$ cat config.mk
export PLATFORM = asap7
export DESIGN_NAME = pipelined_adder_nbit
export DESIGN_NICKNAME = d
export VERILOG_FILES = /design/src/rtl/pipelined_adder_nbit.sv
export SDC_FILE = /design/constraint.sdc
export NUM_CORES = 1
export LEC_CHECK = 0
export BUFFER_PORTS_ARGS = -buffer_cell BUFx2_ASAP7_75t_R
export CAP_MARGIN = 20
export CORE_MARGIN = 1
export CORE_UTILIZATION = 45
export CORNER = TC
export CTS_CLUSTER_SIZE = 28
export DETAILED_ROUTE_END_ITERATION = 8
export GPL_ROUTABILITY_DRIVEN = 0
export PLACE_DENSITY = 0.68
export SYNTH_ARGS = -nofsm -noshare
export SYNTH_HDL_FRONTEND = slang
export SYNTH_SLANG_ARGS = --single-unit
export TNS_END_PERCENT = 100
$ cat constraint.sdc
# times in ps, capacitances in fF
create_clock -name clk -period 260 [get_ports clk]
set_input_delay 39 -clock clk [delete_from_list [all_inputs] [get_ports clk]]
set_output_delay 39 -clock clk [all_outputs]
set_load 10 [all_outputs]
$ cat src/rtl/pipelined_adder_nbit.sv
// pipelined_adder_nbit
// Purpose : WIDTH-bit adder split into WIDTH/SEG segments. Each pipeline stage
//           adds one SEG-bit segment and registers its carry for the next
//           stage. Operand bits that have not been added yet travel forward in
//           skew registers. Finished low sum bits travel forward as deskew
//           data. Flow control is valid/ready with a single global stall.
// Params  : WIDTH - operand and sum width in bits
//           SEG   - bits added per stage (STAGES = WIDTH/SEG)
// Ports   : clk        - clock, rising edge
//           rst        - asynchronous, active-high reset
//           a, b       - operands
//           carry_in   - carry into bit 0
//           in_valid   - input handshake valid
//           in_ready   - input handshake ready
//           sum        - registered sum bits [WIDTH-1:0]
//           carry_out  - registered carry out of bit WIDTH-1
//           out_valid  - output handshake valid
//           out_ready  - output handshake ready
//           overflow   - registered signed overflow, aligned with sum
//                        (present only when PIPELINED_ADDER_OVERFLOW_EN is defined)
module pipelined_adder_nbit #(
    parameter int WIDTH = 16,
    parameter int SEG   = 4
) (
    input  logic             clk,
    input  logic             rst,
    input  logic [WIDTH-1:0] a,
    input  logic [WIDTH-1:0] b,
    input  logic             carry_in,
    input  logic             in_valid,
    output logic             in_ready,
    output logic [WIDTH-1:0] sum,
    output logic             carry_out,
    output logic             out_valid,
    input  logic             out_ready
`ifdef PIPELINED_ADDER_OVERFLOW_EN
    ,
    output logic             overflow
`endif
);

    localparam int STAGES = WIDTH / SEG;

    if (SEG < 1 || SEG > WIDTH || (WIDTH % SEG) != 0) begin : g_bad_cfg
        $error("pipelined_adder_nbit: WIDTH must be a positive multiple of SEG");
    end

    logic w_stall;

    // A stall freezes every stage at once. It can only occur while the last
    // stage holds a result, so no bubble can be squeezed out during a stall.
    assign w_stall  = out_valid & ~out_ready;
    assign in_ready = ~w_stall;

    for (genvar k = 0; k < STAGES; k++) begin : g_stage
        // Operand bits still waiting to be added when data enters stage k
        localparam int AW = WIDTH - k * SEG;

        logic [AW-1:0]          w_a;
        logic [AW-1:0]          w_b;
        logic                   w_c;
        logic                   w_v;
        logic [SEG:0]           w_seg;
        logic [(k+1)*SEG-1:0]   w_sum_nx;

        logic                   r_v;
        logic                   r_c;
        logic [(k+1)*SEG-1:0]   r_sum;

        if (k == 0) begin : g_first
            assign w_a      = a;
            assign w_b      = b;
            assign w_c      = carry_in;
            assign w_v      = in_valid;
            assign w_sum_nx = w_seg[SEG-1:0];
        end else begin : g_next
            assign w_a      = g_stage[k-1].g_skew.r_a;
            assign w_b      = g_stage[k-1].g_skew.r_b;
            assign w_c      = g_stage[k-1].r_c;
            assign w_v      = g_stage[k-1].r_v;
            assign w_sum_nx = {w_seg[SEG-1:0], g_stage[k-1].r_sum};
        end

        assign w_seg = {1'b0, w_a[SEG-1:0]} + {1'b0, w_b[SEG-1:0]} + {{SEG{1'b0}}, w_c};

        always_ff @(posedge clk or posedge rst) begin
            if (rst) begin
                r_v   <= 1'b0;
                r_c   <= 1'b0;
                r_sum <= '0;
            end else if (!w_stall) begin
                r_v   <= w_v;
                r_c   <= w_seg[SEG];
                r_sum <= w_sum_nx;
            end
        end

        // Only the upper, not-yet-added operand bits are carried forward
        if (k < STAGES - 1) begin : g_skew
            logic [AW-SEG-1:0] r_a;
            logic [AW-SEG-1:0] r_b;

            always_ff @(posedge clk or posedge rst) begin
                if (rst) begin
                    r_a <= '0;
                    r_b <= '0;
                end else if (!w_stall) begin
                    r_a <= w_a[AW-1:SEG];
                    r_b <= w_b[AW-1:SEG];
                end
            end
        end

`ifdef PIPELINED_ADDER_OVERFLOW_EN
        if (k == STAGES - 1) begin : g_ovf
            logic r_ovf;

            // Carry into the MSB is recovered as a ^ b ^ sum at that bit;
            // signed overflow is that carry XOR the carry out of the MSB.
            always_ff @(posedge clk or posedge rst) begin
                if (rst) begin
                    r_ovf <= 1'b0;
                end else if (!w_stall) begin
                    r_ovf <= w_a[AW-1] ^ w_b[AW-1] ^ w_seg[SEG-1] ^ w_seg[SEG];
                end
            end
        end
`endif
    end

    assign out_valid = g_stage[STAGES-1].r_v;
    assign carry_out = g_stage[STAGES-1].r_c;
    assign sum       = g_stage[STAGES-1].r_sum;

`ifdef PIPELINED_ADDER_OVERFLOW_EN
    assign overflow  = g_stage[STAGES-1].g_ovf.r_ovf;
`else
    // No overflow tracking in this build
`endif

endmodule

-- After elaboration in Yosys (flattened, before gate mapping)
Index checks and enable logic that the tools add are counted.
- bits in writable memories: 0
- input port bits: 37
- bits in latches: 0
- bits in registers: 96
- bits in read-only memories: 0
- output and inout port bits: 19
- logic and storage cells: 29
- memories: 0
- mux-type cells: 0
- add/sub/neg operators: 8
- bitwise operators: 3
- shift-type cells: 0
- divide/modulo/power cells: 0
- multipliers: 0
- reductions and logical operators: 0
- equal/unequal tests: 0
- order comparisons: 0
- operators by type and width (kind ; number):
    4-bit by 4-bit adder with 5-bit output ; 4
    5-bit by 1-bit adder with 5-bit output ; 4
    1-bit NOT ; 2
    1-bit bitwise AND ; 1

-- Logic depth before layout (Yosys ltp)
Gate-level depths: netlist of the first run.
- word-level depth: 3
- depth in mapped cells: 8
- mapped depth without buffers: 8

-- Least setup slack after synthesis of the first run
OpenSTA, ideal clock, no wires.
- path type: reg-to-reg
- from: register g_stage[2].g_skew.r_a[0]
- to: register g_stage[3].r_c (netlist: carry_out)
- period minus slack after synthesis: 259.7 ps
- required time: 240.0 ps
- arrival: 239.7 ps
- path buffers: 0
- path slack: 0.3 ps
- setup time: 20.0 ps
- stages on the path, launching flop included: 9
- path through: DFFASRHQNx1 > INVx1 > FAx1 > INVx1 > FAx1 > MAJx2 > MAJx2 > NAND2x1 > OA21x2
- longest elaborated chain between the ends: 2
- ends and longest elaborated chain (element ; line ; RTL):
    from (decl) ; 100 ; logic [AW-SEG-1:0] r_a;
    from (signal assigned) ; 108 ; r_a <= w_a[AW-1:SEG];
    4-bit by 4-bit adder with 5-bit output ; 84 ; assign w_seg = {1'b0, w_a[SEG-1:0]} + {1'b0, w_b[SEG-1:0]} + {{SEG{1'b0}}, w_c};
    5-bit by 1-bit adder with 5-bit output ; 84 ;
    to (signal assigned) ; 93 ; r_c <= w_seg[SEG];
    to (decl) ; 67 ; logic r_c;
No other way between the ends.
A chain may end at the register's enable or synchronous reset.

-- Final worst setup path of the first run
Ends and elaborated chain as after synthesis.

==> metrics, run 1 <==
I/O pin total 56; XOR/XNOR share of the synthesized area 0.0372; full die area 196 um2; final WL around 990 um; die height 14.0 um; final net count approximately 630; Worst Setup Start Kind flip-flop; Crit Path Class reg2reg; Die X roughly 14 um; design area about 80 um2; clk_skew 5.03 ps; Final Hold Vio Count 0; drt wl/cell about 1.5 um; worst slew pin tran 98.4 ps; Final HPWL DP between 600 and 700 um; fraction of layout instances using a drive strength above 1 0.394; Initial Utilization 0.457; Post-DRT Antenna Nets 0; Compound-Gate Fraction of Synth Area 0.158; Peak VDD IR 5.16 mV; Hold EP g_stage[0].r_sum[0]; adder-cell area share of the yosys netlist 0.0536; ANT cells 0; Hold Crit Depth 3; setup ws final -5.58 ps; H-tree Lvls 3; Core ar. roughly 140 um2; simple-gate area share of the yosys netlist 0.137; LEAKAGE just under 50 nW; Reg-to-Reg End carry_out; r2r setup slk -6 ps; DRC Markers 0; fin. max-slew vios 0; Fmax between 3000 and 4000 MHz; drt first-iter violations roughly 120; Placed Area ~75 um2; GRT overflow 0; RSZ-0062 raised after global routing yes; CP startpoint g_stage[2].g_skew.r_a[0]; first-pass GRT wire length approximately 1.7 mm; failing checks negative setup slack; Clock Latency Late Sink 66 ps; global-route usage over all layers 0.0663; period utilization 1.02; sequential share of the synthesized area 0.562; vias in the first global route between 3000 and 4000; CTS root buf BUFx4; Vias/cell 5.69; largest net degree at the start of global routing between 50 and 60; Synth cell types 23; flop and latch count out of synthesis 96; cells after synthesis approximately 390; # clock sinks 96; power per cell area roughly 26000 mW/mm2; Final setup viols 3; Slew headroom 0.692; clock-pin slew on the worst setup and hold paths approximately 27 ps; worst hold path class in2reg; P&R area growth vs syn 23.6%; num rows 44; Yosys Warn Count 1; final core utilization 0.564; Mapped Area 64.8 um2; Worst Path Max Fanout 2; port bufs 55; Syn Area/Cell between 0.15 and 0.2 um2; dpl ws -7.00 ps; clk buf depth 2; Min Clock Period, post-route between 200 and 300 ps; status finished, violations left; CTS tree done; reg-to-reg startpoint g_stage[2].g_skew.r_a[0]; largest family of logic cells by synthesized area compound AO/OA/AOI/OAI gates; Crit path arrival time 314 ps; crit end category flip-flop; First-pass DRT Iterations 3; worst min-delay path startpoint carry_in; Worst Reg-to-Reg Cells 8; WP data required 309 ps; Vias about 3800; Num CTS Buffers 9; number of max-cap violations 0
-- per-layer routing --
layer  global-route usage  part of all wire  routed length, um
M2                  0.155              0.42                413
M3                  0.124              0.47                468
M4                 0.0199             0.072                 71
M5                 0.0293             0.038                 38
M6                      0                 0                  0
M7                      0                 0                  0
-- cells in the mapped netlist --
master        n  share of area
INVx1        38          0.026
OR3x1         1         0.0014
OR2x2         1         0.0014
AO21x1       29          0.039
NAND2x1      32          0.043
AND2x2       38          0.051
XNOR2x2      10          0.025
BUFx2        11          0.012
OA211x2       2         0.0036
TIEHIx1       1        0.00068
BUFx3         9          0.012
OR4x1         1         0.0016
NOR2x1       25          0.034
FAx1          8          0.025
INVx2         1        0.00090
NOR2x2        1         0.0023
MAJx2        14          0.028
OA21x2       32          0.050
NOR3x1        1         0.0025
DFFASRHQNx1  96           0.56
OAI21x1       1         0.0018
AOI21x1      35          0.063
XOR2x2        5          0.012
-- kinds of logic after synthesis --
kind of cell	after synthesis
simple gates	100
compound gates	99
flops	96
buf+inv	59
fa+ha+maj	22
xor+xnor	15
other cells	1
-- power breakdown --
| part | leakage (nW) | total [mW] | internal [mW] | switching, mW |
|---|---|---|---|---|
| sequential | 17.5 | 0.838 | 0.702 | 0.136 |
| clock | 1.86 | 0.234 | 0.0903 | 0.144 |
| combinational | 29.9 | 0.991 | 0.472 | 0.518 |
| total | 49.3 | 2.06 | 1.26 | 0.798 |
-- through the flow --
step | TNS (ps) | hold slack (ps) | std cells | total power [mW]
floorplan | 0 | 46.9 | 487 | 1.68
global placement | 0 | 52.8 | 622 | 1.81
CTS | -35.3 | 1.59 | 665 | 2.06
finish | -9.78 | 4.57 | 674 | 2.06
detailed placement | -9.10 | 53.3 | 622 | 1.82
global route | -60.5 | 1.60 | 674 | 2.14
-- critical path: stages, from the launching register on --
cell and delay, ps:
DFFASRHQNx1 63, INVx2 16, FAx1 25, INVx1 19, FAx1 28, MAJx2 36, MAJx2 29, NAND2x1 10
OA21x2 22
-- worst max-delay path by stage --
| stage | to | slack (ps) |
|---|---|---|
| 6_report | carry_out | -6 |
| 5_1_grt | carry_out | -16 |
| 4_1_cts | carry_out | -9 |
| 3_5_place_dp | carry_out | -7 |
| 3_3_place_gp | carry_out | 0.3 |
| 2_1_floorplan | carry_out | 0.3 |
-- area by class of cell --
| type | count | area (um2) |
|---|---|---|
| timing repair buffer | 102 | 8.27 |
| tap | 88 | 2.57 |
| fill | 747 | 61.8 |
| multi-input combinational | 236 | 25.0 |
| timing repair inverter | 1 | 0.0875 |
| sequential | 96 | 36.4 |
| clock buffer | 12 | 1.24 |
| inverter | 39 | 1.91 |
| tie | 96 | 4.20 |
| clock inverter | 4 | 0.350 |
-- flip-flops by register name, summed over array words and instances, names as in the netlist --
signal,count
g_stage.g_skew.r_a,24
g_stage.g_skew.r_b,24
g_stage.r_sum,24
sum,16
g_stage.r_c,3
g_stage.r_v,3
carry_out,1
out_valid,1
-- cells in the final DEF, fill, tap and decap left out, types with 9 or more instances in the layout --
master,instances
MAJx2,14
NAND2x1,32
BUFx4,9
INVx1,30
NOR2x1,25
BUFx2,83
BUFx3,13
AOI21x1,35
AND2x2,38
XNOR2x2,10
OA21x2,32
AO21x1,29
TIEHIx1,96
DFFASRHQNx1,96
-- repair_timing --
item / CTS / global route
hold buffers: 27 / 0
endpoints found under the setup margin: 7 / 7
endpoints found under the hold margin: 41 / 0
setup buffers: 0 / 8
pin swaps: 7 / 8
gates cloned: 0 / 1
gates resized for setup: 9 / 3
Note: power is estimated with default switching activity, not from simulation.
==> inputs of run 2 (changes only) <==
--- a/config.mk
+++ b/config.mk
@@ -10,6 +10,7 @@
 export CORE_MARGIN = 1
 export CORE_UTILIZATION = 45
 export CORNER = TC
+export CTS_BUF_LIST = BUFx4_ASAP7_75t_R
 export CTS_CLUSTER_SIZE = 28
 export DETAILED_ROUTE_END_ITERATION = 8
 export GPL_ROUTABILITY_DRIVEN = 0
==> run 2 against run 1 <==
The flow still finishes with violations (negative setup slack). Critical path depth did not move. Non-clock buffer count shrank 1. Sequential cell count stayed put. Total power decreased by 0.36%. Global-route usage about the same. Fmax decreased by 0.28%. First-iteration DRC count down 5.2%. Critical endpoint unchanged. Highest routed layer unchanged.
==> metrics, run 2 (synthesis results as in run 1) <==
Vias 3817 (was 3833); TNS Setup -10.3 ps (was -9.78 ps); most frequent cells in the layout 96 x DFFASRHQNx1, 96 x TIEHIx1, 81 x BUFx2 (was 96 x DFFASRHQNx1, 96 x TIEHIx1, 83 x BUFx2); Int Pwr 1.26 mW (about the same); Die X 14.0 um (unchanged); vias in the first global route 3786 (was 3791); fraction of layout instances using a drive strength above 1 0.393 (was 0.394); Final Hold Vio Count 0 (unchanged); LEAKAGE 49.1 nW (was 49.3 nW); Combinational Power Share 0.481 (was 0.480); worst stage delay on the critical path 64 ps (was 63 ps); Worst Path Max Fanout 2 (unchanged); number of max-cap violations 0 (unchanged); # clock sinks 96 (unchanged); Worst Reg-to-Reg Cells 8 (unchanged); DRC Markers 0 (unchanged); crit-path cells INVx2, FAx1, INVx1, FAx1, MAJx2, MAJx2, NAND2x1, OA21x2 (unchanged); M2 Wirelength 414 um (was 413 um); First-pass DRT Iterations 3 (unchanged); crit path buf inv count 2 (unchanged); num rows 44 (unchanged); drt first-iter violations 110 (was 116); Clock Latency Late Sink 65 ps (was 66 ps); final WL 983 um (was 992 um); WP data required 309 ps (about the same); Vias/cell 5.67 (was 5.69); setup ws final -6.32 ps (was -5.58 ps); Crit path arrival time 315 ps (was 314 ps); first-pass GRT wire length 1.71 mm (about the same); Core ar. 142 um2 (unchanged); Net Sw Frac 0.388 (was 0.387); worst slew pin tran 102 ps (was 98.4 ps); H-tree Lvls 3 (unchanged); RSZ-0062 raised after global routing yes (unchanged); crit end category flip-flop (unchanged); Final setup viols 3 (unchanged); net switching power 0.798 mW (about the same); Crit Path Class reg2reg (unchanged); clk buf depth 2 (unchanged); CTS root buf BUFx4 (unchanged); period utilization 1.02 (about the same); Clk network pwr share 0.111 (was 0.114); failing checks negative setup slack (unchanged); Fmax 3750 MHz (was 3770 MHz); Min Clock Period, post-route 266 ps (about the same); I/O pin total 56 (unchanged); CTS tree done (unchanged); full die area 196 um2 (unchanged); Peak VDD IR 5.17 mV (was 5.16 mV); clock-pin slew on the worst setup and hold paths 28 ps (was 27 ps); power per cell area 25700 mW/mm2 (was 25800 mW/mm2); Post-DRT Antenna Nets 0 (unchanged); worst min-delay path startpoint carry_in (unchanged); WL M4 75 um (was 71 um); Slew headroom 0.681 (was 0.692); drt wl/cell 1.46 um (was 1.47 um); Worst Setup Start Kind flip-flop (unchanged); Sequential Power Share 0.408 (was 0.406); highest metal layer with signal wires M5 (unchanged); r2r setup slk -6 ps (about the same); dpl ws -7.00 ps (unchanged); global-route usage over all layers 0.0661 (was 0.0663); Num CTS Buffers 9 (unchanged); ANT cells 0 (unchanged); number of fillers in the final layout 751 (was 747); wire length on M3 459 um (was 468 um); fin. max-slew vios 0 (unchanged); largest net degree at the start of global routing 55 (unchanged); GRT overflow 0 (unchanged); Final HPWL DP 681 um (unchanged); Reg-to-Reg End carry_out (unchanged); P&R area growth vs syn 23.4% (was 23.6%); clk_skew 4.25 ps (was 5.03 ps); Initial Utilization 0.457 (unchanged); CP startpoint g_stage[2].g_skew.r_a[0] (unchanged); Hold EP g_stage[0].r_sum[0] (unchanged); port bufs 55 (unchanged); die height 14.0 um (unchanged); final net count 625 (was 626); Hold Crit Depth 3 (unchanged); worst hold path class in2reg (unchanged); status finished, violations left (unchanged); Max stage delay cell, worst path DFFASRHQNx1 (unchanged); reg-to-reg startpoint g_stage[2].g_skew.r_a[0] (unchanged); Largest delay share family, worst path adder cells (unchanged); Regs by FF count g_stage.g_skew.r_a (24), g_stage.g_skew.r_b (24), g_stage.r_sum (24) (unchanged)
run 2: tightest hold or removal path, delay by kind of cell:
kind	cells	cell delay [ps]
AO/OA/AOI/OAI	1	12
buffers and inverters	1	17
adder cells (fa/ha/maj)	1	19
run 2: worst max-delay path by stage:
stage                            to  slack [ps]  cells after the start
after global routing      carry_out         -17                      8
final                     carry_out          -6                      8
after CTS                 carry_out         -10                      8
after floorplan           carry_out         0.3                      8
after global placement    carry_out         0.3                      8
after detailed placement  carry_out          -7                      8
run 2: final cells by class:
type,instances,area [um2],share of cell area
clock buffer,11,1.12,0.0141
clock inverter,5,0.408,0.00511
inverter,39,1.91,0.0239
multi-input combinational,236,25.0,0.313
sequential,96,36.4,0.456
tap,88,2.57,0.0321
tie,96,4.20,0.0526
timing repair buffer,101,8.18,0.102
timing repair inverter,1,0.0875,0.00110
run 2: repair_timing:
item / in CTS / in global routing
pin swaps: 7 / 8
cloned: 0 / 1
resized for setup: 9 / 3
endpoints found under the hold margin: 41 / 0
hold buffers: 27 / 0
setup buffers: 0 / 7
setup endpoints to repair: 7 / 8
run 2: power by group through the flow:
stage               sequential (mW)  clock [mW]  combinational (mW)
finish                        0.838       0.229               0.989
global route                  0.852       0.247                1.04
CTS                           0.839       0.234               0.978
detailed placement            0.852           0               0.966
global placement              0.850           0               0.955
floorplan                     0.835           0               0.847
run 2: metal layers:
metal  global-route usage  up-vias
M1                      -     1503
M2                  0.155     2130
M3                  0.124      147
M4                 0.0242       37
M5                 0.0242        0
M6                      0        0
M7                      0        -
run 2: metrics by stage:
stage	total power [mW]	area [um2]	hold WS, ps	cells	utilization
floorplan	1.68	68.9	46.9	487	-
global placement	1.81	75.5	52.8	622	0.532
detailed placement	1.82	75.5	53.3	622	0.532
CTS	2.05	79.1	2.17	665	0.558
global route	2.14	79.9	1.34	673	0.563
finish	2.06	79.9	5.06	673	0.563
==> inputs of run 3 (changes only) <==
--- a/config.mk
+++ b/config.mk
@@ -5,16 +5,17 @@
 export SDC_FILE = /design/constraint.sdc
 export NUM_CORES = 1
 export LEC_CHECK = 0
+export ABC_AREA = 1
 export BUFFER_PORTS_ARGS = -buffer_cell BUFx2_ASAP7_75t_R
 export CAP_MARGIN = 20
 export CORE_MARGIN = 1
-export CORE_UTILIZATION = 45
+export CORE_UTILIZATION = 55
 export CORNER = TC
 export CTS_BUF_LIST = BUFx4_ASAP7_75t_R
 export CTS_CLUSTER_SIZE = 28
 export DETAILED_ROUTE_END_ITERATION = 8
 export GPL_ROUTABILITY_DRIVEN = 0
-export PLACE_DENSITY = 0.68
+export PLACE_DENSITY = 0.8
 export SYNTH_ARGS = -nofsm -noshare
 export SYNTH_HDL_FRONTEND = slang
 export SYNTH_SLANG_ARGS = --single-unit
==> run 3 against run 2 <==
The flow now finishes without violations. Clock power is 7% lower. Setup slack better by 17 ps. Fmax is 6.9% higher. Final cell count is 2.2% higher. Register-to-register slack better by 17 ps. Worst hold slack worse by 1.6 ps. Wire length is 5.6% higher.
==> metrics, run 3 <==
status finished clean (was finished, violations left); Final Hold Vio Count 0 (unchanged); vias in the first global route 4094 (was 3786); flop and latch count out of synthesis 96 (unchanged); WP data required 305 ps (was 309 ps); Regs by FF count g_stage.g_skew.r_a (24), g_stage.g_skew.r_b (24), g_stage.r_sum (24) (unchanged); I/O pin total 56 (unchanged); H-tree Lvls 3 (unchanged); worst hold path class in2async (was in2reg); Max stage delay cell, worst path DFFASRHQNx1 (unchanged); Synth cell types 22 (was 23); full die area 168 um2 (was 196 um2); top-count cell post-synth DFFASRHQNx1 (unchanged); most frequent cells in the layout 96 x DFFASRHQNx1, 96 x TIEHIx1, 90 x AO21x1 (was 96 x DFFASRHQNx1, 96 x TIEHIx1, 81 x BUFx2); crit-path cells INVx1, FAx1, FAx1, AOI211x1, OAI22x1 (was INVx2, FAx1, INVx1, FAx1, MAJx2, MAJx2, NAND2x1, OA21x2); wire length on M3 521 um (was 459 um); DRC Markers 0 (unchanged); Area contributors post-synth DFFASRHQNx1 55%, AO21x1 12%, NOR2x1 11% (was DFFASRHQNx1 56%, AOI21x1 6.3%, AND2x2 5.1%); Sequential Power Share 0.405 (was 0.408); drt wl/cell 1.51 um (was 1.46 um); WL M4 82 um (was 75 um); final WL 1.04 mm (was 983 um); Int Pwr 1.18 mW (was 1.26 mW); crit end category flip-flop (unchanged); number of max-cap violations 0 (unchanged); Num CTS Buffers 9 (unchanged); fin. max-slew vios 0 (unchanged); num rows 40 (was 44); net switching power 0.863 mW (was 0.798 mW); largest net degree at the start of global routing 79 (was 55); worst stage delay on the critical path 67 ps (was 64 ps); Syn Area/Cell 0.157 um2 (was 0.165 um2); Min Clock Period, post-route 249 ps (was 266 ps); final worst hold slack 3.42 ps (was 5.06 ps); CTS tree done (unchanged); crit path buf inv count 1 (was 2); first-pass GRT wire length 1.80 mm (was 1.71 mm); Crit Path Class reg2reg (unchanged); worst slew pin tran 149 ps (was 102 ps); Die X 12.9 um (was 14.0 um); clk buf depth 2 (unchanged); Post-synth top cells 96 x DFFASRHQNx1, 90 x AO21x1, 81 x NOR2x1, 54 x INVx1, 26 x OAI21x1 (was 96 x DFFASRHQNx1, 38 x AND2x2, 38 x INVx1, 35 x AOI21x1); Slew headroom 0.535 (was 0.681); Finished Layout Cells 688 (was 673); sequential share of the synthesized area 0.552 (was 0.562); port bufs 55 (unchanged); RSZ-0062 raised after global routing no (was yes); Core ar. 118 um2 (was 142 um2); power per cell area 25700 mW/mm2 (about the same); Worst Path Max Fanout 3 (was 2); Post-DRT Antenna Nets 0 (unchanged); clock-pin slew on the worst setup and hold paths 27 ps (was 28 ps); Net Sw Frac 0.422 (was 0.388); GRT overflow 0 (unchanged); global-route usage over all layers 0.0824 (was 0.0661); LEAKAGE 45.3 nW (was 49.1 nW); simple-gate area share of the yosys netlist 0.127 (was 0.137); Synth top area share 0.552 (was 0.562); Crit path arrival time 294 ps (was 315 ps); Mapped Area 65.9 um2 (was 64.8 um2); cells after synthesis 421 (was 392); M2 Wirelength 392 um (was 414 um); Compound-Gate Fraction of Synth Area 0.204 (was 0.158); Final HPWL DP 738 um (was 681 um); Combinational Power Share 0.491 (was 0.481); final core utilization 0.677 (was 0.563); largest area contributor in the netlist DFFASRHQNx1 (unchanged); Fmax 4010 MHz (was 3750 MHz); Vias/cell 6.02 (was 5.67); asr flop ratio synth 1.00 (unchanged); Worst Setup Start Kind flip-flop (unchanged); CP dominant cell by count FAx1; Yosys Warn Count 1 (unchanged); Placed Area 75.9 um2 (was 75.5 um2); final net count 648 (was 625); dpl cells 640 (was 622); drt first-iter violations 172 (was 110); Final setup viols 0 (was 3); design area 79.7 um2 (was 79.9 um2); Vias 4145 (was 3817); Clk network pwr share 0.103 (was 0.111); fraction of layout instances using a drive strength above 1 0.225 (was 0.393); ANT cells 0 (unchanged); Largest delay share family, worst path adder cells (unchanged); P&R area growth vs syn 21.0% (was 23.4%); ys flop type DFFASRHQNx1 (unchanged); XOR/XNOR share of the synthesized area 0.0268 (was 0.0372); CTS root buf BUFx4 (unchanged); die height 12.9 um (was 14.0 um); clk_skew 4.13 ps (was 4.25 ps); Peak VDD IR 12.7 mV (was 5.17 mV); Initial Utilization 0.559 (was 0.457); adder-cell area share of the yosys netlist 0.0248 (was 0.0536); # clock sinks 96 (unchanged); Clock Latency Late Sink 65 ps (about the same); First-pass DRT Iterations 2 (was 3); largest family of logic cells by synthesized area compound AO/OA/AOI/OAI gates (unchanged); TNS Setup 0 ps (was -10.3 ps); period utilization 0.959 (was 1.02)
## run 3: timing repair
item,4_1_cts,5_1_grt
resized for setup,6,0
setup endpoints to repair,2,1
hold buffers,28,1
setup buffers,3,0
endpoints found under the hold margin,52,1
pin swaps,0,2
## run 3: stage by stage
step | setup slack (ps) | power (mW)
2_1_floorplan | 17.0 | 1.70
3_3_place_gp | 14.7 | 1.81
3_5_place_dp | 9.50 | 1.83
4_1_cts | 9.58 | 2.06
5_1_grt | 0.618 | 2.12
6_report | 10.8 | 2.05
## run 3: area by class of cell
cell class / instances / area, um2
inverters: 55 / 2.51
tie cells: 96 / 4.20
clock buffers: 10 / 1.02
well taps: 80 / 2.33
multi-input cells: 248 / 25.2
repair buffers: 97 / 7.73
clock inverters: 6 / 0.350
fillers: 611 / 38.1
flip-flops and latches: 96 / 36.4
## run 3: cells by family after synthesis
kind of cell    after synthesis
other cells                   1
fa+ha+maj                     8
compound gates              134
simple gates                 95
buf+inv                      76
xor+xnor                     11
flops                        96
## run 3: worst reg2reg max path, stage delays in order, from the launching register on
cell and delay [ps]:
DFFASRHQNx1 67, INVx1 19, FAx1 40, FAx1 52, AOI211x1 35, OAI22x1 16
## run 3: path summary, 6_finish.rpt
kind	start	to	slack [ps]	depth (start not counted)
max in group asynchronous	rst	g_stage[0].g_skew.r_a[0]	168	4
max	g_stage[0].r_c	g_stage[1].r_c	11	5
min in group clk	a[3]	g_stage[0].r_c	6	3
max reg2reg	g_stage[0].r_c	g_stage[1].r_c	11	5
min	rst	sum[0]	3	3
min reg2reg	g_stage[1].g_skew.r_b[6]	g_stage[1].g_skew.r_b[6]	55	1
## run 3: power by group through the flow
stage | logic (mW) | registers, mW | clock network [mW]
2_1_floorplan | 0.874 | 0.827 | 0
3_3_place_gp | 0.971 | 0.841 | 0
3_5_place_dp | 0.986 | 0.845 | 0
4_1_cts | 1.01 | 0.831 | 0.215
5_1_grt | 1.05 | 0.843 | 0.229
6_report | 1.00 | 0.829 | 0.212
## run 3: per-layer routing
metal  vias up  track usage  share of wire
M1        1590            -              -
M2        2314        0.183           0.38
M3         203        0.169           0.50
M4          38       0.0201          0.079
M5           0       0.0348          0.039
M6           0            0              0
M7           -            0              0
